The PDK used here is IHP SG13G2 with a modified .lib file: the timing, capacitance and power values were changed, while the .lef, .gds and wire RC files are unchanged. All results below are for the modified .lib, and differ from what the original PDK gives.

===== config.mk =====
export PLATFORM = ihp-sg13g2
export DESIGN_NAME = raw2rgb_frame_ctrl
export DESIGN_NICKNAME = d
export VERILOG_FILES = /design/src/rtl/raw2rgb_frame_ctrl.sv
export SDC_FILE = /design/constraint.sdc
export NUM_CORES = 1
export LEC_CHECK = 0
export ABC_AREA = 1
export ABC_CLOCK_PERIOD_IN_PS = 1900
export BUFFER_PORTS_ARGS = -buffer_cell sg13g2_buf_4
export CAP_MARGIN = 20
export CORE_AREA = 20 20 160 198
export DETAILED_ROUTE_END_ITERATION = 8
export DIE_AREA = 0 0 180 218
export GPL_TIMING_DRIVEN = 1
export LIB_FILES = /design/modified/sg13g2_stdcell_typ_1p20V_25C.lib
export PLACE_DENSITY = 0.66
export SLEW_MARGIN = 20
export SYNTH_ARGS = -nofsm -noshare
export SYNTH_HDL_FRONTEND = slang
export SYNTH_SLANG_ARGS = --single-unit

===== constraint.sdc =====
create_clock -name i_pclk -period 1.9 [get_ports i_pclk]
set_input_delay 0.285 -clock i_pclk [delete_from_list [all_inputs] [get_ports i_pclk]]
set_output_delay 0.285 -clock i_pclk [all_outputs]
set_load 0.1 [all_outputs]

===== src/rtl/raw2rgb_frame_ctrl.sv =====
// Run controller for the raw2rgb demosaic path and its vga_gen timing source:
// accepts a run configuration, flushes the datapath, runs N frames and stops at a frame end.
module raw2rgb_frame_ctrl #(
  parameter int IN_PCNT      = 4,
  parameter int MAX_HRES     = 3840,
  parameter int MAX_VRES     = 2160,
  parameter int X_ACT_WID    = $clog2(MAX_HRES) + 1,
  parameter int Y_ACT_WID    = $clog2(MAX_VRES) + 1,
  parameter int FRAME_W      = 16,
  parameter int FLUSH_CYCLES = 16,
  parameter int WDOG_CYCLES  = 20000000
) (
  input  logic                 i_pclk,
  input  logic                 i_rst,
  input  logic                 cfg_valid,
  output logic                 cfg_ready,
  input  logic [1:0]           cfg_pattern,
  input  logic [X_ACT_WID-1:0] cfg_hres,
  input  logic [Y_ACT_WID-1:0] cfg_vres,
  input  logic [FRAME_W-1:0]   cfg_nframes,
  input  logic                 i_stop,
  input  logic                 i_vsync,
  input  logic                 i_out_vsync,
  output logic                 o_dp_rstn,
  output logic                 o_run,
  output logic [1:0]           o_pattern,
  output logic [X_ACT_WID-1:0] o_hres,
  output logic [Y_ACT_WID-1:0] o_vres,
  output logic [FRAME_W-1:0]   o_frame_cnt,
  output logic                 o_busy,
  output logic                 o_done,
  output logic                 o_cfg_err,
  output logic                 o_wdog_err
);

  localparam logic [2:0] ST_IDLE  = 3'd0;
  localparam logic [2:0] ST_FLUSH = 3'd1;
  localparam logic [2:0] ST_ARM   = 3'd2;
  localparam logic [2:0] ST_RUN   = 3'd3;
  localparam logic [2:0] ST_DONE  = 3'd4;
  localparam logic [2:0] ST_ERR   = 3'd5;

  localparam int FL_W = (FLUSH_CYCLES > 1) ? $clog2(FLUSH_CYCLES) : 1;
  localparam int WD_W = (WDOG_CYCLES > 1) ? $clog2(WDOG_CYCLES) : 1;
  localparam logic [FL_W-1:0]      FLUSH_LAST = FL_W'(FLUSH_CYCLES - 1);
  localparam logic [WD_W-1:0]      WDOG_LAST  = WD_W'(WDOG_CYCLES - 1);
  localparam logic [X_ACT_WID-1:0] HRES_MAX   = X_ACT_WID'(MAX_HRES);
  localparam logic [Y_ACT_WID-1:0] VRES_MAX   = Y_ACT_WID'(MAX_VRES);
  localparam logic [X_ACT_WID-1:0] PCNT_X     = X_ACT_WID'(IN_PCNT);

  logic [2:0]           state_r;
  logic [2:0]           state_nx_s;
  logic                 vs_prev_r;
  logic                 ovs_prev_r;
  logic [FL_W-1:0]      flush_cnt_r;
  logic [WD_W-1:0]      wdog_cnt_r;
  logic [FRAME_W-1:0]   nframes_r;
  logic                 stop_pend_r;
  logic                 cfg_ready_r;
  logic                 dp_rstn_r;
  logic                 run_r;
  logic [1:0]           pattern_r;
  logic [X_ACT_WID-1:0] hres_r;
  logic [Y_ACT_WID-1:0] vres_r;
  logic [FRAME_W-1:0]   frame_cnt_r;
  logic                 busy_r;
  logic                 done_r;
  logic                 cfg_err_r;
  logic                 wdog_err_r;

  logic                 cfg_legal_s;
  logic                 accept_s;
  logic                 reject_s;
  logic                 vs_rise_s;
  logic                 ovs_fall_s;
  logic                 active_s;
  logic                 wdog_clr_s;
  logic                 wdog_hit_s;
  logic [FRAME_W-1:0]   cnt_inc_s;
  logic                 finish_s;

  // Configuration legality check
  always_comb begin
    if ((cfg_hres == {X_ACT_WID{1'b0}}) || (cfg_vres == {Y_ACT_WID{1'b0}}) ||
        (cfg_hres > HRES_MAX) || (cfg_vres > VRES_MAX) ||
        ((cfg_hres % PCNT_X) != {X_ACT_WID{1'b0}})) begin
      cfg_legal_s = 1'b0;
    end else begin
      cfg_legal_s = 1'b1;
    end
  end

  assign accept_s   = (state_r == ST_IDLE) & cfg_valid & cfg_legal_s;
  assign reject_s   = (state_r == ST_IDLE) & cfg_valid & ~cfg_legal_s;
  assign vs_rise_s  = i_vsync & ~vs_prev_r;
  assign ovs_fall_s = ~i_out_vsync & ovs_prev_r;
  assign active_s   = (state_r == ST_ARM) | (state_r == ST_RUN);
  assign wdog_clr_s = ((state_r == ST_ARM) & vs_rise_s) | ((state_r == ST_RUN) & ovs_fall_s);
  assign wdog_hit_s = (wdog_cnt_r == WDOG_LAST) & ~wdog_clr_s;
  assign cnt_inc_s  = (frame_cnt_r == {FRAME_W{1'b1}}) ? frame_cnt_r : frame_cnt_r + {{(FRAME_W-1){1'b0}}, 1'b1};
  // A stop arriving on the same cycle as the frame end still lets that frame count.
  assign finish_s   = ((nframes_r != {FRAME_W{1'b0}}) && (cnt_inc_s == nframes_r)) | stop_pend_r | i_stop;

  // Next-state selection
  always_comb begin
    state_nx_s = state_r;
    case (state_r)
      ST_IDLE: begin
        if (accept_s) state_nx_s = ST_FLUSH;
        else          state_nx_s = ST_IDLE;
      end
      ST_FLUSH: begin
        if (flush_cnt_r == FLUSH_LAST) state_nx_s = ST_ARM;
        else                           state_nx_s = ST_FLUSH;
      end
      ST_ARM: begin
        if (wdog_hit_s)     state_nx_s = ST_ERR;
        else if (vs_rise_s) state_nx_s = ST_RUN;
        else                state_nx_s = ST_ARM;
      end
      ST_RUN: begin
        if (ovs_fall_s && finish_s) state_nx_s = ST_DONE;
        else if (wdog_hit_s)        state_nx_s = ST_ERR;
        else                        state_nx_s = ST_RUN;
      end
      ST_DONE: state_nx_s = ST_IDLE;
      ST_ERR:  state_nx_s = ST_IDLE;
      default: state_nx_s = ST_IDLE;
    endcase
  end

  // State, edge detectors and state-decoded registered outputs
  always_ff @(posedge i_pclk or posedge i_rst) begin
    if (i_rst) begin
      state_r     <= ST_IDLE;
      vs_prev_r   <= 1'b0;
      ovs_prev_r  <= 1'b0;
      cfg_ready_r <= 1'b1;
      dp_rstn_r   <= 1'b0;
      run_r       <= 1'b0;
      busy_r      <= 1'b0;
      done_r      <= 1'b0;
      cfg_err_r   <= 1'b0;
    end else begin
      state_r     <= state_nx_s;
      vs_prev_r   <= i_vsync;
      ovs_prev_r  <= i_out_vsync;
      cfg_ready_r <= (state_nx_s == ST_IDLE);
      dp_rstn_r   <= (state_nx_s == ST_ARM) | (state_nx_s == ST_RUN);
      run_r       <= (state_nx_s == ST_ARM) | (state_nx_s == ST_RUN);
      busy_r      <= (state_nx_s != ST_IDLE);
      done_r      <= (state_nx_s == ST_DONE);
      cfg_err_r   <= reject_s;
    end
  end

  // Latched run configuration, counters, stop request and watchdog error
  always_ff @(posedge i_pclk or posedge i_rst) begin
    if (i_rst) begin
      pattern_r   <= 2'd0;
      hres_r      <= {X_ACT_WID{1'b0}};
      vres_r      <= {Y_ACT_WID{1'b0}};
      nframes_r   <= {FRAME_W{1'b0}};
      frame_cnt_r <= {FRAME_W{1'b0}};
      flush_cnt_r <= {FL_W{1'b0}};
      wdog_cnt_r  <= {WD_W{1'b0}};
      stop_pend_r <= 1'b0;
      wdog_err_r  <= 1'b0;
    end else begin
      if (accept_s) begin
        pattern_r   <= cfg_pattern;
        hres_r      <= cfg_hres;
        vres_r      <= cfg_vres;
        nframes_r   <= cfg_nframes;
        frame_cnt_r <= {FRAME_W{1'b0}};
      end else if ((state_r == ST_RUN) && ovs_fall_s) begin
        frame_cnt_r <= cnt_inc_s;
      end else begin
        frame_cnt_r <= frame_cnt_r;
      end

      if (state_r == ST_FLUSH) flush_cnt_r <= flush_cnt_r + {{(FL_W-1){1'b0}}, 1'b1};
      else                     flush_cnt_r <= {FL_W{1'b0}};

      if (active_s && !wdog_clr_s) wdog_cnt_r <= wdog_cnt_r + {{(WD_W-1){1'b0}}, 1'b1};
      else                         wdog_cnt_r <= {WD_W{1'b0}};

      if (!active_s)   stop_pend_r <= 1'b0;
      else if (i_stop) stop_pend_r <= 1'b1;
      else             stop_pend_r <= stop_pend_r;

      if (accept_s)                     wdog_err_r <= 1'b0;
      else if (state_nx_s == ST_ERR)    wdog_err_r <= 1'b1;
      else                              wdog_err_r <= wdog_err_r;
    end
  end

  assign cfg_ready   = cfg_ready_r;
  assign o_dp_rstn   = dp_rstn_r;
  assign o_run       = run_r;
  assign o_pattern   = pattern_r;
  assign o_hres      = hres_r;
  assign o_vres      = vres_r;
  assign o_frame_cnt = frame_cnt_r;
  assign o_busy      = busy_r;
  assign o_done      = done_r;
  assign o_cfg_err   = cfg_err_r;
  assign o_wdog_err  = wdog_err_r;

endmodule


===== ihp-sg13g2_excerpts/config.mk =====
# Excerpt of ihp-sg13g2/config.mk
# The design's config.mk overrides what is set with ?=.
export DONT_USE_CELLS += \
sg13g2_lgcp_1 \
sg13g2_sighold \
sg13g2_slgcp_1 \
sg13g2_dfrbp_2
export MIN_ROUTING_LAYER    ?= Metal2
export MAX_ROUTING_LAYER    ?= Metal5

===== ihp-sg13g2_excerpts/tech.lef =====
# Excerpt of ihp-sg13g2/lef/sg13g2_tech.lef
LAYER Metal1
  TYPE ROUTING ;
  DIRECTION HORIZONTAL ;
  PITCH 0.42 ;
  WIDTH 0.16 ;
END Metal1
LAYER Metal2
  TYPE ROUTING ;
  DIRECTION VERTICAL ;
  PITCH 0.48 ;
  WIDTH 0.20 ;
END Metal2
LAYER Metal3
  TYPE ROUTING ;
  DIRECTION HORIZONTAL ;
  PITCH 0.42 ;
  WIDTH 0.20 ;
END Metal3
LAYER Metal4
  TYPE ROUTING ;
  DIRECTION VERTICAL ;
  PITCH 0.48 ;
  WIDTH 0.20 ;
END Metal4
LAYER Metal5
  TYPE ROUTING ;
  DIRECTION HORIZONTAL ;
  PITCH 0.42 ;
  WIDTH 0.20 ;
END Metal5
# Excerpt of ihp-sg13g2/lef/sg13g2_stdcell.lef
SITE CoreSite
  CLASS CORE ;
  SIZE 0.48 BY 3.78 ;
END CoreSite

===== ihp-sg13g2_excerpts/setRC.tcl =====
# Excerpt of ihp-sg13g2/setRC.tcl
# Resistance in kohm and capacitance in pF, per um of wire. Final timing uses extracted values instead.
set_layer_rc -layer Metal2 -resistance 2.53519E-03 -capacitance 1.69121E-04
set_layer_rc -layer Metal3 -resistance 1.54329E-03 -capacitance 1.82832E-04
set_layer_rc -layer Metal4 -resistance 6.31424E-04 -capacitance 1.66454E-04
set_layer_rc -layer Metal5 -resistance 6.84051E-04 -capacitance 8.57431E-05
set_wire_rc -signal -resistance 2.07259E-03 -capacitance 1.73072E-04
set_wire_rc -clock -resistance 2.48603E-03 -capacitance 1.44812E-04

===== ihp-sg13g2_excerpts/modified/cells.lib =====
/* modified .lib: these are not the original PDK's values */
/* An excerpt, not the whole library; the values are the modified ones that the flow read. It holds,
   for a selection of cell families, the type with the most total area after synthesis of the first
   run. Some cells of the worst setup path after synthesis of the first run are included. Some of
   that path's arcs have their delay table, with only the index points near the path's slews and
   loads. Further tables are examples, with their first few index points only. Everything else is
   left out. */
/* /design/modified/sg13g2_stdcell_typ_1p20V_25C.lib (modified) */
library (sg13g2_stdcell_typ_1p20V_25C) {
  delay_model : table_lookup;
  capacitive_load_unit (1,pf);
  leakage_power_unit : "1pW";
  time_unit : "1ns";
  voltage_unit : "1V";
  input_threshold_pct_fall : 50;
  input_threshold_pct_rise : 50;
  nom_voltage : 1.2;
  output_threshold_pct_fall : 50;
  output_threshold_pct_rise : 50;
  slew_lower_threshold_pct_fall : 20;
  slew_lower_threshold_pct_rise : 20;
  slew_upper_threshold_pct_fall : 80;
  slew_upper_threshold_pct_rise : 80;
  power_lut_template (POWER_7x7ds1) {
    variable_1 : input_transition_time;
    variable_2 : total_output_net_capacitance;
  }
  lu_table_template (TIMING_DELAY_7x7ds1) {
    variable_1 : input_net_transition;
    variable_2 : total_output_net_capacitance;
  }
  power_lut_template (passive_POWER_7x1ds1) {
    variable_1 : input_transition_time;
  }
  cell (sg13g2_a21oi_1) {
    area : 9.072;
    cell_leakage_power : 83.5682;
    pin (Y) {
      direction : "output";
      function : "!((A1*A2)+B1)";
    }
    pin (A1) {
      direction : "input";
      capacitance : 0.0036167;
      rise_capacitance : 0.0035831;
      fall_capacitance : 0.0036503;
    }
    pin (A2) {
      direction : "input";
      capacitance : 0.00365939;
      rise_capacitance : 0.00371498;
      fall_capacitance : 0.00360379;
    }
    pin (B1) {
      direction : "input";
      capacitance : 0.00345395;
      rise_capacitance : 0.00353856;
      fall_capacitance : 0.00336935;
    }
  }
  cell (sg13g2_a21oi_2) {
    area : 14.5152;
    pin (Y) {
      direction : "output";
      function : "!((A1*A2)+B1)";
      timing () {
        related_pin : "A1";
        timing_sense : negative_unate;
        timing_type : combinational;
        cell_rise (TIMING_DELAY_7x7ds1) {
          index_1 ("0.0186, 0.0966");
          index_2 ("0.001, 0.0468, 0.078");
          values ( \
            "0.0256135, 0.107112, 0.161401", \
            "0.0403787, 0.126536, 0.181101" \
          );
        }
      }
    }
    pin (A1) {
      direction : "input";
      capacitance : 0.00697565;
      rise_capacitance : 0.00690973;
      fall_capacitance : 0.00704155;
    }
    pin (A2) {
      direction : "input";
      capacitance : 0.00729634;
      rise_capacitance : 0.00740563;
      fall_capacitance : 0.00718704;
    }
    pin (B1) {
      direction : "input";
      capacitance : 0.00676813;
      rise_capacitance : 0.00693798;
      fall_capacitance : 0.00659827;
    }
  }
  cell (sg13g2_and3_1) {
    area : 12.7008;
    cell_leakage_power : 74.7976;
    pin (X) {
      direction : "output";
      function : "(A*B*C)";
      timing () {
        related_pin : "A";
        timing_sense : positive_unate;
        timing_type : combinational;
        cell_rise (TIMING_DELAY_7x7ds1) {
          index_1 ("0.0186, 0.0966, 0.174");
          index_2 ("0.001, 0.0234");
          values ( \
            "0.0925974, 0.170473", \
            "0.125351, 0.203753", \
            "0.149194, 0.229177" \
          );
        }
      }
    }
    pin (A) {
      direction : "input";
      capacitance : 0.00235822;
      rise_capacitance : 0.0023516;
      fall_capacitance : 0.00236483;
    }
    pin (B) {
      direction : "input";
      capacitance : 0.0023384;
      rise_capacitance : 0.00237757;
      fall_capacitance : 0.00229923;
    }
    pin (C) {
      direction : "input";
      capacitance : 0.00234591;
      rise_capacitance : 0.00239625;
      fall_capacitance : 0.00229557;
    }
  }
  cell (sg13g2_buf_1) {
    area : 7.2576;
    cell_leakage_power : 69.4997;
    pin (X) {
      direction : "output";
      function : "A";
    }
    pin (A) {
      direction : "input";
      capacitance : 0.0027387;
      rise_capacitance : 0.0027742;
      fall_capacitance : 0.0027032;
    }
  }
  cell (sg13g2_buf_8) {
    area : 23.5872;
    pin (X) {
      direction : "output";
      function : "A";
      timing () {
        related_pin : "A";
        timing_sense : positive_unate;
        timing_type : combinational;
        cell_fall (TIMING_DELAY_7x7ds1) {
          index_1 ("0.0186, 0.0966");
          index_2 ("0.001, 0.1872");
          values ( \
            "0.0378245, 0.0771504", \
            "0.0601188, 0.100171" \
          );
        }
      }
    }
    pin (A) {
      direction : "input";
      capacitance : 0.0103646;
      rise_capacitance : 0.0105377;
      fall_capacitance : 0.0101915;
    }
  }
  cell (sg13g2_dfrbpq_1) {
    area : 48.9888;
    cell_leakage_power : 439.044;
    pin (Q) {
      direction : "output";
      function : "IQ";
      timing () {
        related_pin : "CLK";
        timing_sense : non_unate;
        timing_type : rising_edge;
        cell_rise (TIMING_DELAY_7x7ds1) {
          index_1 ("0.0186, 0.0966, 0.174");
          index_2 ("0.108, 0.18");
          values ( \
            "0.406093, 0.58336", \
            "0.439898, 0.617278", \
            "0.462583, 0.639893" \
          );
        }
      }
    }
    pin (CLK) {
      direction : "input";
      capacitance : 0.00371137;
      rise_capacitance : 0.00397893;
      fall_capacitance : 0.00339922;
      internal_power () {
        rise_power (passive_POWER_7x1ds1) {
          index_1 ("0.0186, 0.0966");
          values ( \
            "0.0157969, 0.0152445" \
          );
        }
      }
    }
    pin (D) {
      direction : "input";
      capacitance : 0.00190229;
      rise_capacitance : 0.00188877;
      fall_capacitance : 0.00191582;
    }
    pin (RESET_B) {
      direction : "input";
      capacitance : 0.00681612;
      rise_capacitance : 0.00682943;
      fall_capacitance : 0.00680503;
    }
    ff (IQ,IQN) {
      clear : "RESET_B'";
      clocked_on : "CLK";
      next_state : "D";
    }
  }
  cell (sg13g2_inv_1) {
    area : 5.4432;
    cell_leakage_power : 52.9227;
    pin (Y) {
      direction : "output";
      function : "!(A)";
      timing () {
        related_pin : "A";
        timing_sense : negative_unate;
        timing_type : combinational;
        cell_rise (TIMING_DELAY_7x7ds1) {
          index_1 ("0.0186, 0.0966, 0.174");
          index_2 ("0.001, 0.0234");
          values ( \
            "0.0121332, 0.0500892", \
            "0.0235017, 0.0751536", \
            "0.029181, 0.0950077" \
          );
        }
      }
    }
    pin (A) {
      direction : "input";
      capacitance : 0.00378503;
      rise_capacitance : 0.00385334;
      fall_capacitance : 0.00371674;
    }
  }
  cell (sg13g2_mux2_1) {
    area : 18.144;
    cell_leakage_power : 179.827;
    pin (X) {
      direction : "output";
      function : "(!S*A0)+(S*A1)";
      timing () {
        related_pin : "A0";
        timing_sense : positive_unate;
        timing_type : combinational;
        cell_rise (TIMING_DELAY_7x7ds1) {
          index_1 ("0.0186, 0.0966, 0.174");
          index_2 ("0.001, 0.0234");
          values ( \
            "0.0730967, 0.138437", \
            "0.105955, 0.171603", \
            "0.128315, 0.194789" \
          );
        }
      }
      internal_power () {
        related_pin : "S";
        rise_power (POWER_7x7ds1) {
          index_1 ("0.0186, 0.0966");
          index_2 ("0.001, 0.0234");
          values ( \
            "0.015249, 0.0158884", \
            "0.0150955, 0.0157025" \
          );
        }
      }
    }
    pin (A0) {
      direction : "input";
      capacitance : 0.00264152;
      rise_capacitance : 0.00268186;
      fall_capacitance : 0.00260118;
    }
    pin (A1) {
      direction : "input";
      capacitance : 0.00274038;
      rise_capacitance : 0.00278056;
      fall_capacitance : 0.0027002;
    }
    pin (S) {
      direction : "input";
      capacitance : 0.00479779;
      rise_capacitance : 0.00484176;
      fall_capacitance : 0.00475383;
    }
  }
  cell (sg13g2_nand2_1) {
    area : 7.2576;
    cell_leakage_power : 72.3086;
    pin (Y) {
      direction : "output";
      function : "!(A*B)";
      internal_power () {
        related_pin : "B";
        rise_power (POWER_7x7ds1) {
          index_1 ("0.0186, 0.0966, 0.174");
          index_2 ("0.001, 0.0234, 0.039");
          values ( \
            "0.00349103, 0.00375508, 0.00371091", \
            "0.00321801, 0.00351145, 0.00352075", \
            "0.00342622, 0.00340109, 0.0034675" \
          );
        }
      }
    }
    pin (A) {
      direction : "input";
      capacitance : 0.00392486;
      rise_capacitance : 0.00398159;
      fall_capacitance : 0.00386814;
    }
    pin (B) {
      direction : "input";
      capacitance : 0.00405024;
      rise_capacitance : 0.0042106;
      fall_capacitance : 0.00388987;
    }
  }
  cell (sg13g2_nand3_1) {
    area : 9.072;
    pin (Y) {
      direction : "output";
      function : "!(A*B*C)";
      timing () {
        related_pin : "A";
        timing_sense : negative_unate;
        timing_type : combinational;
        cell_rise (TIMING_DELAY_7x7ds1) {
          index_1 ("0.0186, 0.0966, 0.174");
          index_2 ("0.001, 0.0234");
          values ( \
            "0.0148588, 0.0518446", \
            "0.0285906, 0.0767734", \
            "0.0354046, 0.0965833" \
          );
        }
      }
    }
    pin (A) {
      direction : "input";
      capacitance : 0.00391649;
      rise_capacitance : 0.00396541;
      fall_capacitance : 0.00386757;
    }
    pin (B) {
      direction : "input";
      capacitance : 0.00409291;
      rise_capacitance : 0.00423628;
      fall_capacitance : 0.00394954;
    }
    pin (C) {
      direction : "input";
      capacitance : 0.00405167;
      rise_capacitance : 0.00421634;
      fall_capacitance : 0.003887;
    }
  }
  cell (sg13g2_nor2_1) {
    area : 7.2576;
    cell_leakage_power : 58.8757;
    pin (Y) {
      direction : "output";
      function : "!(A+B)";
    }
    pin (A) {
      direction : "input";
      capacitance : 0.0040137;
      rise_capacitance : 0.00397608;
      fall_capacitance : 0.00405132;
    }
    pin (B) {
      direction : "input";
      capacitance : 0.00385316;
      rise_capacitance : 0.00395046;
      fall_capacitance : 0.00375585;
    }
  }
  cell (sg13g2_nor2b_2) {
    area : 12.7008;
    pin (Y) {
      direction : "output";
      function : "!(A+!B_N)";
      timing () {
        related_pin : "A";
        timing_sense : negative_unate;
        timing_type : combinational;
        cell_rise (TIMING_DELAY_7x7ds1) {
          index_1 ("0.0966, 0.174, 0.3294");
          index_2 ("0.001, 0.0468");
          values ( \
            "0.0374529, 0.147637", \
            "0.0450433, 0.17215", \
            "0.0555905, 0.214375" \
          );
        }
      }
    }
    pin (A) {
      direction : "input";
      capacitance : 0.00748658;
      rise_capacitance : 0.00769293;
      fall_capacitance : 0.00728024;
    }
    pin (B_N) {
      direction : "input";
      capacitance : 0.00353822;
      rise_capacitance : 0.00359703;
      fall_capacitance : 0.00347941;
    }
  }
  cell (sg13g2_o21ai_1) {
    area : 9.072;
    cell_leakage_power : 98.7792;
    pin (Y) {
      direction : "output";
      function : "!((A1+A2)*B1)";
      timing () {
        related_pin : "A1";
        timing_sense : negative_unate;
        timing_type : combinational;
        cell_rise (TIMING_DELAY_7x7ds1) {
          index_1 ("0.0186, 0.0966, 0.174");
          index_2 ("0.001, 0.0234");
          values ( \
            "0.0608258, 0.203501", \
            "0.086767, 0.232989", \
            "0.103634, 0.258226" \
          );
        }
      }
    }
    pin (A1) {
      direction : "input";
      capacitance : 0.00337155;
      rise_capacitance : 0.00346418;
      fall_capacitance : 0.00327892;
    }
    pin (A2) {
      direction : "input";
      capacitance : 0.0033406;
      rise_capacitance : 0.00352754;
      fall_capacitance : 0.00315366;
    }
    pin (B1) {
      direction : "input";
      capacitance : 0.00320963;
      rise_capacitance : 0.00329962;
      fall_capacitance : 0.00311964;
    }
  }
  cell (sg13g2_or2_1) {
    area : 9.072;
    cell_leakage_power : 56.2985;
    pin (X) {
      direction : "output";
      function : "(A+B)";
      timing () {
        related_pin : "A";
        timing_sense : positive_unate;
        timing_type : combinational;
        cell_rise (TIMING_DELAY_7x7ds1) {
          index_1 ("0.0186, 0.0966");
          index_2 ("0.001, 0.0234");
          values ( \
            "0.057494, 0.124788", \
            "0.095401, 0.163229" \
          );
        }
      }
    }
    pin (A) {
      direction : "input";
      capacitance : 0.00261688;
      rise_capacitance : 0.00260686;
      fall_capacitance : 0.00262688;
    }
    pin (B) {
      direction : "input";
      capacitance : 0.00243495;
      rise_capacitance : 0.0024899;
      fall_capacitance : 0.00237999;
    }
  }
  cell (sg13g2_xnor2_1) {
    area : 14.5152;
    cell_leakage_power : 134.389;
    pin (Y) {
      direction : "output";
      function : "!(A^B)";
      timing () {
        related_pin : "A";
        timing_sense : non_unate;
        timing_type : combinational;
        cell_rise (TIMING_DELAY_7x7ds1) {
          index_1 ("0.0186, 0.0966, 0.174");
          index_2 ("0.001, 0.0234, 0.039");
          values ( \
            "0.0462367, 0.158453, 0.234895", \
            "0.0696471, 0.185796, 0.262547", \
            "0.0841901, 0.209412, 0.286827" \
          );
        }
      }
    }
    pin (A) {
      direction : "input";
      capacitance : 0.00674615;
      rise_capacitance : 0.00678598;
      fall_capacitance : 0.00670632;
    }
    pin (B) {
      direction : "input";
      capacitance : 0.00610597;
      rise_capacitance : 0.00613153;
      fall_capacitance : 0.00608041;
    }
  }
}

The following results are with the modified .lib, not the original.
Word level (Yosys, flattened, before mapping)
Index checks and enable logic that the tools add are counted.
- add/sub/neg operators: 3
- order comparisons: 2
- eq/ne operators: 12
- mux-type cells: 17
- bitwise operators: 16
- reduce and logical (&&, ||, !) cells: 18
- operators by type and width (operator ; count):
    $mux 16 ; 3
    $gt 13x12->1 const B ; 2
    $logic_not 13->1 ; 2
    $add 25x1->25 const B ; 1
    $eq 25x25->1 const B ; 1
    $mux 25 ; 1
    $add 16x1->16 const B ; 1
    $eq 16x16->1 ; 1
    $eq 16x16->1 const B ; 1
    $reduce_bool 16->1 ; 1
    $reduce_bool 13->1 ; 1
    $eq 3x2->1 const B ; 4
    $pmux 3 s4 ; 1
    $mux 3 ; 3
    $and 1x1->1 ; 8
    $mux 1 ; 7
    $eq 3x3->1 const B ; 2
    $logic_not 3->1 ; 2
    $or 1x1->1 ; 5
    $add 4x1->4 const B ; 1
    $eq 4x4->1 const B ; 1
    $logic_and 1x1->1 ; 4
    $logic_or 1x1->1 ; 4
    $mux 4 ; 1
    7 further kinds ; 10
- register bits after elaboration: 101
- output and inout bits: 51
- logic and storage cells: 85

Depth between registers and ports, before layout
Gate-level depths: netlist of the first run.
- word-level depth: 12
- depth in mapped cells: 27
- depth with buffers taken out: 27

Least setup slack after synthesis of the first run
No wires, ideal clock.
- path kind: reg2reg
- start point: reg frame_cnt_r[0], in the netlist o_frame_cnt[0]
- end point: reg cfg_ready_r, in the netlist cfg_ready
- library setup time: 104 ps
- data arrival time: 1653 ps
- data required time: 1796 ps
- slack: 143 ps
- stages on the path, launching flop included: 22
- clock period less this slack: 1757 ps
- path through: dfrbpq_1 > nand3_1 > nor3_2 > nand4_1 > nor2b_2 > nand4_1 > nor2b_2 > nand4_1 > buf_4 > buf_8 > nand3_1 > nand2_2 > nor2_2 > nand2_2 > nor2_2 > nand2_2 > nand2_2 > nand2_2 > nand2_2 > nand2_2 > a21oi_2 > nand2_1
- cells in the longest elaborated chain, start to end: 10
- elaborated cells on any way between the ends: 11
- classes of those cells: 1 x add/sub; 2 x eq/ne; 3 x mux; 2 x bitwise; 3 x reduce/logical
- RTL lines (item ; line ; text):
    start: declaration ; 65 ; logic [FRAME_W-1:0] frame_cnt_r;
    start signal: assignment ; 164 ; frame_cnt_r <= {FRAME_W{1'b0}};
    start signal: assignment ; 175 ; frame_cnt_r <= {FRAME_W{1'b0}};
    start signal: assignment ; 177 ; frame_cnt_r <= cnt_inc_s;
    $add 16x1->16 / $eq 16x16->1 (equally long branches) ; 100 ; assign cnt_inc_s = (frame_cnt_r == {FRAME_W{1'b1}}) ? frame_cnt_r : frame_cnt_r + {{(FRAME_W-1){1'b0}}, 1'b1};
    $mux 16 * ; 100 ;
    $eq 16x16->1 * ; 102 ; assign finish_s = ((nframes_r != {FRAME_W{1'b0}}) && (cnt_inc_s == nframes_r)) | stop_pend_r | i_stop;
    $logic_and 1x1->1 * ; 102 ;
    $or 1x1->1 * (2 in series) ; 102 ;
    $logic_and 1x1->1 * ; 122 ; if (ovs_fall_s && finish_s) state_nx_s = ST_DONE;
    $mux 3 * ; 122 ;
    $pmux 3 s4 * ; 107 ; case (state_r)
    $logic_not 3->1 * ; 148 ; cfg_ready_r <= (state_nx_s == ST_IDLE);
    end signal: assignment ; 148 ;
    end: declaration ; 59 ; logic cfg_ready_r;
Every way passes the cells marked *; elsewhere a longest branch is shown, timed or not.
A chain may end at the register's enable or synchronous reset.

Worst setup path after layout of the first run
- start point: reg frame_cnt_r[0], in the netlist o_frame_cnt[0]
- end point: reg busy_r, in the netlist o_busy
- cells in the longest elaborated chain, start to end: 10
- elaborated cells on any way between the ends: 11
- classes of those cells: 1 x add/sub; 2 x eq/ne; 3 x mux; 2 x bitwise; 3 x reduce/logical
- RTL lines (item ; line ; text):
    $add 16x1->16 / $eq 16x16->1 (equally long branches) ; 100 ;
    $mux 16 * ; 100 ;
    $eq 16x16->1 * ; 102 ;
    $logic_and 1x1->1 * ; 102 ;
    $or 1x1->1 * (2 in series) ; 102 ;
    $logic_and 1x1->1 * ; 122 ;
    $mux 3 * ; 122 ;
    $pmux 3 s4 * ; 107 ;
    $reduce_bool 3->1 * ; 151 ; busy_r <= (state_nx_s != ST_IDLE);
    end signal: assignment ; 151 ;
    end: declaration ; 66 ; logic busy_r;
Marked as above.

Cells and area after synthesis of the first run, for the excerpt's cell types
- instances and area (cell type ; count ; area (µm²)):
    dfrbpq_1 ; 100 ; 4898.9
    nand2_1 ; 111 ; 805.6
    mux2_1 ; 28 ; 508.0
    inv_1 ; 79 ; 430.0
    o21ai_1 ; 38 ; 344.7
    nor2_1 ; 34 ; 246.8
    nand3_1 ; 24 ; 217.7
    a21oi_1 ; 9 ; 81.6
    buf_1 ; 11 ; 79.8
    nor2b_2 ; 5 ; 63.5
    and3_1 ; 3 ; 38.1
    xnor2_1 ; 2 ; 29.0
    buf_8 ; 1 ; 23.6
    or2_1 ; 2 ; 18.1
    a21oi_2 ; 1 ; 14.5
    types not in the excerpt (12) ; 101 ; 1097.7
    all cells ; 549 ; 8897.8

Slew, load and delay along the worst setup path after synthesis of the first run
No wires, ideal clock.
- path kind: reg2reg
- clock arrival at the launching flip-flop: 0.0000 ns
- arc by arc (cell type ; arc ; edges ; input transition (ns) ; fanout ; load capacitance (pF) ; cell delay (ns) ; output arrival (ns)):
    dfrbpq_1 ; CLK to Q ; rise to rise ; 0.0000 ; 6 ; 0.1202 ; 0.4282 ; 0.4282
    nand3_1 ; A to Y ; rise to fall ; 0.4375 ; 4 ; 0.0186 ; 0.1712 ; 0.5994
    nor3_2 ; C to Y ; fall to rise ; 0.1402 ; 3 ; 0.0118 ; 0.0949 ; 0.6943
    nand4_1 ; A to Y ; rise to fall ; 0.0913 ; 2 ; 0.0112 ; 0.0961 ; 0.7903
    nor2b_2 ; A to Y ; fall to rise ; 0.1173 ; 4 ; 0.0158 ; 0.0764 ; 0.8668
    nand4_1 ; A to Y ; rise to fall ; 0.0703 ; 3 ; 0.0150 ; 0.1100 ; 0.9768
    nor2b_2 ; A to Y ; fall to rise ; 0.1408 ; 6 ; 0.0237 ; 0.1011 ; 1.0779
    nand4_1 ; A to Y ; rise to fall ; 0.0944 ; 1 ; 0.0043 ; 0.0637 ; 1.1416
    buf_4 ; A to X ; fall to fall ; 0.0814 ; 10 ; 0.0614 ; 0.0810 ; 1.2226
    buf_8 ; A to X ; fall to fall ; 0.0369 ; 10 ; 0.0388 ; 0.0511 ; 1.2737
    nand3_1 ; A to Y ; fall to rise ; 0.0183 ; 1 ; 0.0081 ; 0.0265 ; 1.3002
    nand2_2 ; B to Y ; rise to fall ; 0.0611 ; 1 ; 0.0077 ; 0.0361 ; 1.3362
    nor2_2 ; A to Y ; fall to rise ; 0.0228 ; 1 ; 0.0077 ; 0.0444 ; 1.3807
    nand2_2 ; A to Y ; rise to fall ; 0.0377 ; 1 ; 0.0077 ; 0.0281 ; 1.4087
    nor2_2 ; A to Y ; fall to rise ; 0.0225 ; 1 ; 0.0077 ; 0.0443 ; 1.4531
    nand2_2 ; A to Y ; rise to fall ; 0.0379 ; 1 ; 0.0075 ; 0.0278 ; 1.4809
    nand2_2 ; A to Y ; fall to rise ; 0.0221 ; 2 ; 0.0113 ; 0.0211 ; 1.5020
    nand2_2 ; A to Y ; rise to fall ; 0.0226 ; 2 ; 0.0112 ; 0.0299 ; 1.5319
    nand2_2 ; A to Y ; fall to rise ; 0.0299 ; 2 ; 0.0155 ; 0.0262 ; 1.5581
    nand2_2 ; A to Y ; rise to fall ; 0.0264 ; 1 ; 0.0070 ; 0.0252 ; 1.5833
    a21oi_2 ; A1 to Y ; fall to rise ; 0.0202 ; 3 ; 0.0118 ; 0.0452 ; 1.6284
    nand2_1 ; A to Y ; rise to fall ; 0.0459 ; 1 ; 0.0019 ; 0.0245 ; 1.6530
- data arrival time: 1.6530 ns
- data required time: 1.7962 ns
- slack: 0.1432 ns

The following results are with the modified .lib, not the original.
==> results of run 1 <==
cell families after synthesis:
group,count (synthesis),synth area share (%)
AOI/OAI and AO/OA,48,4.96
and+or+nand+nor,278,27.3
xor gates and xnor gates,2,0.326
DFF,100,55.1
muxes,28,5.71
buffers and inverters,93,6.67
per-stage QoR:
| stage | cell area [sq um] | worst slack, ns | cells | total power (uW) | hold WS [ns] |
|---|---|---|---|---|---|
| after global placement | 10500 | 0.274 | 671 | 9020 | 0.219 |
| after floorplan | 8900 | 0.0896 | 549 | 8040 | 0.225 |
| after CTS | 11300 | 0.175 | 700 | 11600 | 0.163 |
| after global routing | 11300 | 0.0386 | 700 | 11900 | 0.156 |
| final | 11300 | 0.202 | 700 | 11500 | 0.171 |
| after detailed placement | 10500 | 0.209 | 671 | 9040 | 0.224 |
state kept, by name, indices dropped and copies added (netlist names):
name	count
wdog_cnt_r	25
nframes_r	16
o_frame_cnt	16
o_hres	13
o_vres	13
flush_cnt_r	4
state_r	3
o_pattern	2
cfg_ready	1
o_busy	1
o_cfg_err	1
o_done	1
o_wdog_err	1
ovs_prev_r	1
stop_pend_r	1
vs_prev_r	1
where the power goes:
group | internal [uW] | switching, uW
Clock | 1760 | 765
Combinational | 1390 | 2160
Sequential | 5140 | 311
area by class of cell:
| cell class | instances | area [sq um] |
|---|---|---|
| Clock buffer | 17 | 749 |
| Clock inverter | 12 | 65.3 |
| Fill cell | 1445 | 13000 |
| Inverter | 79 | 430 |
| Multi-Input combinational cell | 356 | 3410 |
| Sequential cell | 100 | 4900 |
| Timing Repair Buffer | 136 | 1720 |
cells in the mapped netlist:
master    instances
nor2_1           34
nand2_1         111
nor3_2            2
xnor2_1           2
buf_1            11
nor2_2           11
and2_1            1
nand2_2          28
mux2_1           28
nand3b_1          7
nor3_1           19
dfrbpq_1        100
buf_4             1
buf_8             1
a21oi_2           1
nor2b_1           4
nand3_1          24
or2_1             2
buf_16            1
nor2b_2           5
and3_1            3
a21oi_1           9
o21ai_1          38
inv_1            79
nor4_1            6
nand2b_1         11
nand4_1          10
worst reg2reg max path, stage delays in order (launching register included):
cell	delay (ns)
dfrbpq_1	0.22
nand3_1	0.13
nor3_2	0.10
nand4_1	0.11
nor2b_2	0.09
nand4_1	0.13
nor2b_2	0.12
nand4_1	0.07
buf_1	0.10
buf_1	0.10
nand3_1	0.04
nand2_2	0.03
nor2_2	0.05
nand2_2	0.03
nor2_2	0.05
nand2_2	0.03
nand2_2	0.02
nand2_2	0.03
nand2_2	0.03
nand2_2	0.03
a21oi_2	0.05
nand2_1	0.03
how the worst max path moves through the flow:
stage	start	end	slack (ns)
3_5_place_dp	o_frame_cnt[0]	o_busy	0.21
4_1_cts	o_frame_cnt[0]	o_busy	0.18
6_report	o_frame_cnt[0]	o_busy	0.20
3_3_place_gp	o_frame_cnt[0]	cfg_ready	0.27
2_1_floorplan	i_rst	cfg_ready	0.09
5_1_grt	o_frame_cnt[0]	o_busy	0.04
metal layers:
| layer | wire length (microns) | share of wire [%] |
|---|---|---|
| Metal3 | 7010 | 40 |
| Metal5 | 0 | 0 |
| Metal2 | 10100 | 58 |
| Metal4 | 263 | 1.5 |
==> metrics, run 1 <==
Critical Path End Type flop; root buffer cell buf_8; max-slew violations 0; post-CTS setup buffer count 0; hold depth 1; CTS Buf Count 17; router iterations before antenna repair 4; Syn Area/Cell about 16 sq um; GR Util Metal3 roughly 9.0%; Crit path max-delay family simple AND/OR/NAND/NOR gates; cts repair resizes 0; global route overflow 0; Total GRT Usage a little over 6%; Setup crit start kind flop; Ys Warns 1; max-fanout violation count 1; starting density of the core a little over a third; crit-path max FO 8; Leak Pwr 0.782 uW; total core area between 20,000 and 25,000 sq um; remaining antenna violation count 0; commonest non-fill, non-tap cells in the layout 111 x nand2_1, 100 x dfrbpq_1, 100 x buf_4, 91 x inv_1, 38 x o21ai_1; FF-to-FF Start o_frame_cnt[0]; CP arrival approximately 1.8 ns; Worst-Skew Late Latency roughly 0.19 ns; Vias roughly 4k; first-pass GRT wire length ~27,000 microns; # DRC 0; hold wc startpoint i_vsync; minimum clock period between 1.5 and 2 ns; Area Growth Syn to Fin 26.6%; Worst Hold End vs_prev_r; length in cells of the worst reg-to-reg path 21; post-synth top area cell dfrbpq_1; FF-to-FF End o_busy; Area contributors post-synth dfrbpq_1 55%, nand2_1 9.1%, mux2_1 5.7%; vias in the first global route 4,076; Slowest-stage cell, CP dfrbpq_1; Tightest Hold Check Type in2reg; Via-to-Cell Ratio 5.62; Fmax approximately 600 MHz; most used cell, CP nand2_2; Peak VDD IR 17.1 mV; critical path depth in cells 21; status complete, but fails checks; Post-Syn Instances 549; syn nets between 500 and 600; Cell variety after synth 27; TritonCTS clock tree done; full die area a little under 40,000 sq um; CTS sink count 100; ratio of cells with drive above 1 in the final layout a little under a quarter; CP bufs+invs 2; Pwr per Cell Area ~1000 nW/um^2; kind of critical path reg2reg; num ports approximately 100; cell area after synthesis 8900 sq um; drt total wl about 17,000 microns; Top Usage Layer GRT Metal2; share of the synthesized area in the top cell type 55.1%; Fin Setup TNS 0 ns; Setup-failing EPs final 0; sequential share of the synthesized area between 50% and 60%; violated checks fanout limit; largest net degree at the start of global routing 17; crit-path max cell delay approximately 0.22 ns; Final Wtd Congestion about 0.54; Die X around 180 microns; total of max-cap violations 0; GRT Metal2 Usage between 15 and 20%; Fin. Hold Viols 0; DR iter-0 viols between 100 and 150; RSZ-0062 raised after global routing false; DP Wirelength 14,500 microns; Final Cycle Share 89.4%; Die Y 218 microns; initial antenna violation count 0; flops & latches, synth 100; grt Metal4 use less than 1%; worst-margin pin slew around 0.18 ns; commonest non-fill, non-tap cell in the layout nand2_1; Finished Core Util 46.4%; port buffer count 100; relative slew slack between 90 and 100%; H-tree Lvls 4; nets 740; r2r setup slk between 0.2 and 0.25 ns; Layout Skew ~0.007 ns; clock buffer depth 2; Antenna diodes 0; routed length per instance between 20 and 25 microns; Critical Path RT 1.98 ns; row count 46; # hold bufs at CTS 0; # Taps 0; crit-path cells nand3_1, nor3_2, nand4_1, nor2b_2, nand4_1, nor2b_2, nand4_1, buf_1, buf_1, nand3_1, nand2_2, nor2_2, nand2_2, nor2_2, nand2_2, nand2_2, nand2_2, nand2_2, nand2_2, a21oi_2, nand2_1; Clock transition at path regs 0.02 ns
No activity file was read; power rests on OpenSTA's default activity.
==> inputs of run 2 (changes only) <==
--- a/config.mk
+++ b/config.mk
@@ -15,6 +15,7 @@
 export GPL_TIMING_DRIVEN = 1
 export LIB_FILES = /design/modified/sg13g2_stdcell_typ_1p20V_25C.lib
 export PLACE_DENSITY = 0.66
+export RECOVER_POWER = 100
 export SLEW_MARGIN = 20
 export SYNTH_ARGS = -nofsm -noshare
 export SYNTH_HDL_FRONTEND = slang
The following results are with the modified .lib, not the original.
==> metrics, run 2 (synthesis results as in run 1) <==
status complete, but fails checks (unchanged); violated checks fanout limit (unchanged); vias in the first global route 4,076 (unchanged); DP Cell Count 671 (unchanged); most used cell, CP nand2_2 (unchanged); Top reg by flops wdog_cnt_r (unchanged); CTS sink count 100 (unchanged); Total GRT Usage 6.13% (unchanged); Slowest-stage cell, CP dfrbpq_1 (unchanged); Critical Path Source o_frame_cnt[0] (unchanged); # hold bufs at CTS 0 (unchanged); Vias 3,918 (was 3,932); area of the multi-input gates 3380 sq um (was 3410 sq um); Die X 180 microns (unchanged); Area Growth Syn to Fin 22.0% (was 26.6%); ratio of cells with drive above 1 in the final layout 14.6% (was 23.7%); Metal3 wire len 7020 microns (was 7010 microns); Die Y 218 microns (unchanged); Final Wtd Congestion 0.542 (unchanged); worst-margin pin slew 0.270 ns (was 0.177 ns); minimum clock period 1.70 ns (about the same); root buffer cell buf_8 (unchanged); CP bufs+invs 2 (unchanged); row count 46 (unchanged); initial antenna violation count 0 (unchanged); Crit path max-delay family simple AND/OR/NAND/NOR gates (unchanged); max-slew violations 0 (unchanged); routed length per instance 24.9 microns (about the same); Fin Setup TNS 0 ns (unchanged); Leak Pwr 0.796 uW (was 0.782 uW); port buffer count 100 (unchanged); Peak VDD IR 14.1 mV (was 17.1 mV); Worst-Skew Late Latency 0.19 ns (about the same); Metal4 WL 173 microns (was 263 microns); router iterations before antenna repair 4 (unchanged); Placed Instance Area 10,500 sq um (unchanged); TritonCTS clock tree done (unchanged); Clock transition at path regs 0.02 ns (about the same); Setup crit start kind flop (unchanged); Finished Cell Area 10,900 sq um (was 11,300 sq um); total of max-cap violations 0 (unchanged); Place WS 0.209 ns (unchanged); Fill cells 1,485 (was 1,445); max reg flops 25 (unchanged); crit-path cells nand3_1, nor3_2, nand4_1, nor2b_2, nand4_1, nor2b_2, nand4_1, buf_1, buf_1, nand3_1, nand2_1, nor2_2, nand2_2, nor2_1, nand2_2, nand2_2, nand2_2, nand2_2, nand2_2, a21oi_2, nand2_1 (was nand3_1, nor3_2, nand4_1, nor2b_2, nand4_1, nor2b_2, nand4_1, buf_1, buf_1, nand3_1, nand2_2, nor2_2, nand2_2, nor2_2, nand2_2, nand2_2, nand2_2, nand2_2, nand2_2, a21oi_2, nand2_1); Layout Skew 0.00729 ns (was 0.00706 ns); post-CTS setup buffer count 0 (unchanged); # Taps 0 (unchanged); DR iter-0 viols 124 (was 130); # DRC 0 (unchanged); global route overflow 0 (unchanged); total core area 24,300 sq um (unchanged); wl on Metal2 10,200 microns (was 10,100 microns); first-pass GRT wire length 27,500 microns (unchanged); CP arrival 1.78 ns (about the same); clock buffer depth 2 (unchanged); Final Cycle Share 89.6% (was 89.4%); register area 4900 sq um (unchanged); Tightest Hold Check Type in2reg (unchanged); max-fanout violation count 1 (unchanged); Finished Layout Cells 700 (unchanged); starting density of the core 36.6% (unchanged); cts repair resizes 0 (unchanged); Fin. Hold Viols 0 (unchanged); drt total wl 17,400 microns (about the same); commonest non-fill, non-tap cells in the layout 114 x nand2_1, 100 x dfrbpq_1, 91 x inv_1, 88 x buf_1, 45 x buf_4 (was 111 x nand2_1, 100 x dfrbpq_1, 100 x buf_4, 91 x inv_1, 38 x o21ai_1); Antenna diodes 0 (unchanged); kind of critical path reg2reg (unchanged); commonest non-fill, non-tap cell in the layout nand2_1 (unchanged); largest net degree at the start of global routing 17 (unchanged); FF-to-FF Start o_frame_cnt[0] (unchanged); Critical Path RT 1.98 ns (about the same); full die area 39,200 sq um (unchanged); nets 740 (unchanged); remaining antenna violation count 0 (unchanged); hold wc startpoint i_vsync (unchanged); Pwr per Cell Area 1020 nW/um^2 (about the same); crit-path max FO 8 (unchanged); DP Wirelength 14,500 microns (unchanged); CTS Buf Count 17 (unchanged); Fmax 587 MHz (was 589 MHz); Via-to-Cell Ratio 5.60 (was 5.62); num ports 101 (unchanged); crit-path max cell delay 0.22 ns (about the same); post-route setup slack 0.198 ns (was 0.202 ns); Setup-failing EPs final 0 (unchanged); H-tree Lvls 4 (unchanged); RSZ-0062 raised after global routing false (unchanged); relative slew slack 89.2% (was 92.9%); Critical Path End Type flop (unchanged)
run 2: cell count changes in the layout (fill, tap and decap cells not counted), sizes merged:
cell	before	now
dlygate4sd2	0	3
buf	153	150
run 2: final cells by class:
cell class | count | area share [%]
timing repair buffer | 136 | 12.3
multi-input combinational | 356 | 31.1
clock buffer | 17 | 6.90
sequential | 100 | 45.1
inverter | 79 | 3.96
clock inverter | 12 | 0.602
run 2: layer usage:
metal	vias up	part of all wire [%]	GRT usage, %
Metal1	2131	-	-
Metal2	1756	59	16.4
Metal3	31	40	8.98
Metal4	0	0.99	0.0689
Metal5	-	0	0
run 2: power by group:
group / total [uW] / internal, uW / switching, uW
sequential: 5430 / 5140 / 285
combinational: 3170 / 1020 / 2150
clock: 2530 / 1760 / 768
run 2: worst paths after layout:
check	depth (start not counted)	slack, ns	to
min reg2reg	2	0.22	o_hres[0]
max reg2reg	21	0.20	o_busy
max	21	0.20	o_busy
min	1	0.18	vs_prev_r
max in group asynchronous	5	1.02	nframes_r[11]
min in group asynchronous	2	0.40	wdog_cnt_r[18]
run 2: per-stage QoR:
step / hold WS [ns] / util, % / total power, uW
6_report: 0.178 / 44.7 / 11100
4_1_cts: 0.163 / 46.4 / 11600
3_3_place_gp: 0.219 / 43.0 / 9020
5_1_grt: 0.171 / 44.7 / 11500
2_1_floorplan: 0.225 / - / 8040
3_5_place_dp: 0.224 / 43.0 / 9040
==> inputs of run 3 (changes only) <==
--- a/config.mk
+++ b/config.mk
@@ -6,7 +6,7 @@
 export NUM_CORES = 1
 export LEC_CHECK = 0
 export ABC_AREA = 1
-export ABC_CLOCK_PERIOD_IN_PS = 1900
+export ABC_CLOCK_PERIOD_IN_PS = 1660
 export BUFFER_PORTS_ARGS = -buffer_cell sg13g2_buf_4
 export CAP_MARGIN = 20
 export CORE_AREA = 20 20 160 198
@@ -14,7 +14,7 @@
 export DIE_AREA = 0 0 180 218
 export GPL_TIMING_DRIVEN = 1
 export LIB_FILES = /design/modified/sg13g2_stdcell_typ_1p20V_25C.lib
-export PLACE_DENSITY = 0.66
+export PLACE_DENSITY = 0.64
 export RECOVER_POWER = 100
 export SLEW_MARGIN = 20
 export SYNTH_ARGS = -nofsm -noshare
==> constraint.sdc (replaced) <==
create_clock -name i_pclk -period 1.66 [get_ports i_pclk]
set_input_delay 0.249 -clock i_pclk [delete_from_list [all_inputs] [get_ports i_pclk]]
set_output_delay 0.249 -clock i_pclk [all_outputs]
set_load 0.1 [all_outputs]
The following results are with the modified .lib, not the original.
==> metrics, run 3 (synthesis results as in run 1) <==
Die X 180 microns (unchanged); Worst-Skew Late Latency 0.18 ns (was 0.19 ns); Final Wtd Congestion 0.528 (was 0.542); Metal3 wire len 7190 microns (was 7020 microns); first-pass GRT wire length 28,200 microns (was 27,500 microns); CP arrival 1.65 ns (was 1.78 ns); commonest non-fill, non-tap cells in the layout 125 x buf_1, 111 x nand2_1, 98 x dfrbpq_1, 91 x inv_1, 46 x buf_4 (was 114 x nand2_1, 100 x dfrbpq_1, 91 x inv_1, 88 x buf_1, 45 x buf_4); hold depth 1 (unchanged); remaining antenna violation count 0 (unchanged); router iterations before antenna repair 4 (unchanged); # DRC 0 (unchanged); Finished Layout Cells 738 (was 700); Place WS 0.0968 ns (was 0.209 ns); Setup crit start kind flop (unchanged); Total GRT Usage 6.32% (was 6.13%); Final Cycle Share 95.0% (was 89.6%); FF-to-FF Start wdog_cnt_r[0] (was o_frame_cnt[0]); Critical Path RT 1.74 ns (was 1.98 ns); Die Y 218 microns (unchanged); Fill cells 1,459 (was 1,485); H-tree Lvls 4 (unchanged); Antenna diodes 0 (unchanged); Vias 4,285 (was 3,918); Pwr per Cell Area 1150 nW/um^2 (was 1020 nW/um^2); Leak Pwr 0.780 uW (was 0.796 uW); length in cells of the worst reg-to-reg path 31 (was 21); RSZ-0062 raised after global routing true (was false); global route overflow 0 (unchanged); FF-to-FF End wdog_cnt_r[8] (was o_busy); Layout Skew 0.00541 ns (was 0.00729 ns); violated checks fanout limit (unchanged); wl on Metal2 10,700 microns (was 10,200 microns); Area Growth Syn to Fin 25.5% (was 22.0%); CTS sink count 100 (unchanged); DP Wirelength 14,600 microns (was 14,500 microns); DR iter-0 viols 183 (was 124); starting density of the core 36.6% (unchanged); Finished Cell Area 11,200 sq um (was 10,900 sq um); max-slew violations 0 (unchanged); minimum clock period 1.58 ns (was 1.70 ns); relative slew slack 89.0% (was 89.2%); Tightest Hold Check Type in2reg (unchanged); Top reg by flops wdog_cnt_r (unchanged); Peak VDD IR 17.4 mV (was 14.1 mV); CTS Buf Count 17 (unchanged); largest net degree at the start of global routing 17 (unchanged); # hold bufs at CTS 0 (unchanged); Clock transition at path regs 0.02 ns (about the same); initial antenna violation count 0 (unchanged); TritonCTS clock tree done (unchanged); total core area 24,300 sq um (unchanged); DP Cell Count 676 (was 671); routed length per instance 25.0 microns (was 24.9 microns); crit-path max FO 4 (was 8); drt total wl 18,500 microns (was 17,400 microns); max reg flops 25 (unchanged); nets 778 (was 740); hold wc startpoint i_out_vsync (was i_vsync); Critical Path Source wdog_cnt_r[0] (was o_frame_cnt[0]); num ports 101 (unchanged); commonest non-fill, non-tap cell in the layout buf_1 (was nand2_1); port buffer count 100 (unchanged); Placed Instance Area 10,500 sq um (about the same); worst-margin pin slew 0.275 ns (was 0.270 ns); vias in the first global route 4,215 (was 4,076); r2r setup slk 0.08 ns (was 0.20 ns); post-route setup slack 0.0827 ns (was 0.198 ns); kind of critical path reg2reg (unchanged); row count 46 (unchanged); Fin Setup TNS 0 ns (unchanged); Fmax 634 MHz (was 587 MHz); full die area 39,200 sq um (unchanged); Critical Path End Type flop (unchanged); crit-path max cell delay 0.18 ns (was 0.22 ns); Setup-failing EPs final 0 (unchanged); status complete, but fails checks (unchanged); Via-to-Cell Ratio 5.81 (was 5.60); ratio of cells with drive above 1 in the final layout 15.3% (was 14.6%); Fin. Hold Viols 0 (unchanged); most used cell, CP buf_1 (was nand2_2); root buffer cell buf_8 (unchanged); # Taps 0 (unchanged); clock buffer depth 2 (unchanged); total of max-cap violations 0 (unchanged); max-fanout violation count 1 (unchanged); Slowest-stage cell, CP dfrbpq_2 (was dfrbpq_1); Worst Hold Margin 0.138 ns (was 0.178 ns); Worst Hold End ovs_prev_r (was vs_prev_r); Metal4 WL 537 microns (was 173 microns)
[run 3: power by group]
| part | internal (uW) | switching, uW |
|---|---|---|
| clock | 2020 | 888 |
| sequential | 5890 | 324 |
| combinational | 1200 | 2510 |
[run 3: repair_timing]
action                     in CTS  in global routing
setup endpoints to repair       0                  9
setup buffers                   0                 33
resized for setup               0                  3
[run 3: layer usage]
layer / vias up / GRT usage, % / part of all wire (%)
Metal5: - / 0 / 0.12
Metal1: 2209 / - / -
Metal3: 114 / 8.99 / 39
Metal4: 5 / 0 / 2.9
Metal2: 1957 / 17.3 / 58
[run 3: critical path: cells and delay by family, from the launching register on]
kind                   cells  cell delay, ns
flip-flops                 1            0.18
AND/OR/NAND/NOR            9            0.47
buffers and inverters     22            0.86
[run 3: layout make-up]
type	instances	area, sq um	share of cell area, %
clock buffers	17	749	6.71
clock inverters	12	65.3	0.585
inverters	79	430	3.85
multi-input cells	356	3410	30.5
flip-flops and latches	100	4900	43.9
repair buffers	174	1610	14.4
[run 3: worst max path at each step]
| stage | endpoint | slack, ns | cells past startpoint |
|---|---|---|---|
| detailed placement | cfg_ready | 0.1 | 21 |
| finish | wdog_cnt_r[8] | 0.08 | 31 |
| floorplan | cfg_ready | -0.08 | 21 |
| global route | wdog_cnt_r[8] | -0.05 | 31 |
| CTS | cfg_ready | 0.05 | 21 |
| global placement | wdog_cnt_r[24] | 0.17 | 27 |
[run 3: stage by stage]
stage                     total power [uW]  utilization, %
final                                12800            46.0
after detailed placement             10400            43.2
after global routing                 13200            46.0
after global placement               10300            43.2
after CTS                            13300            46.5
after floorplan                       9190               -
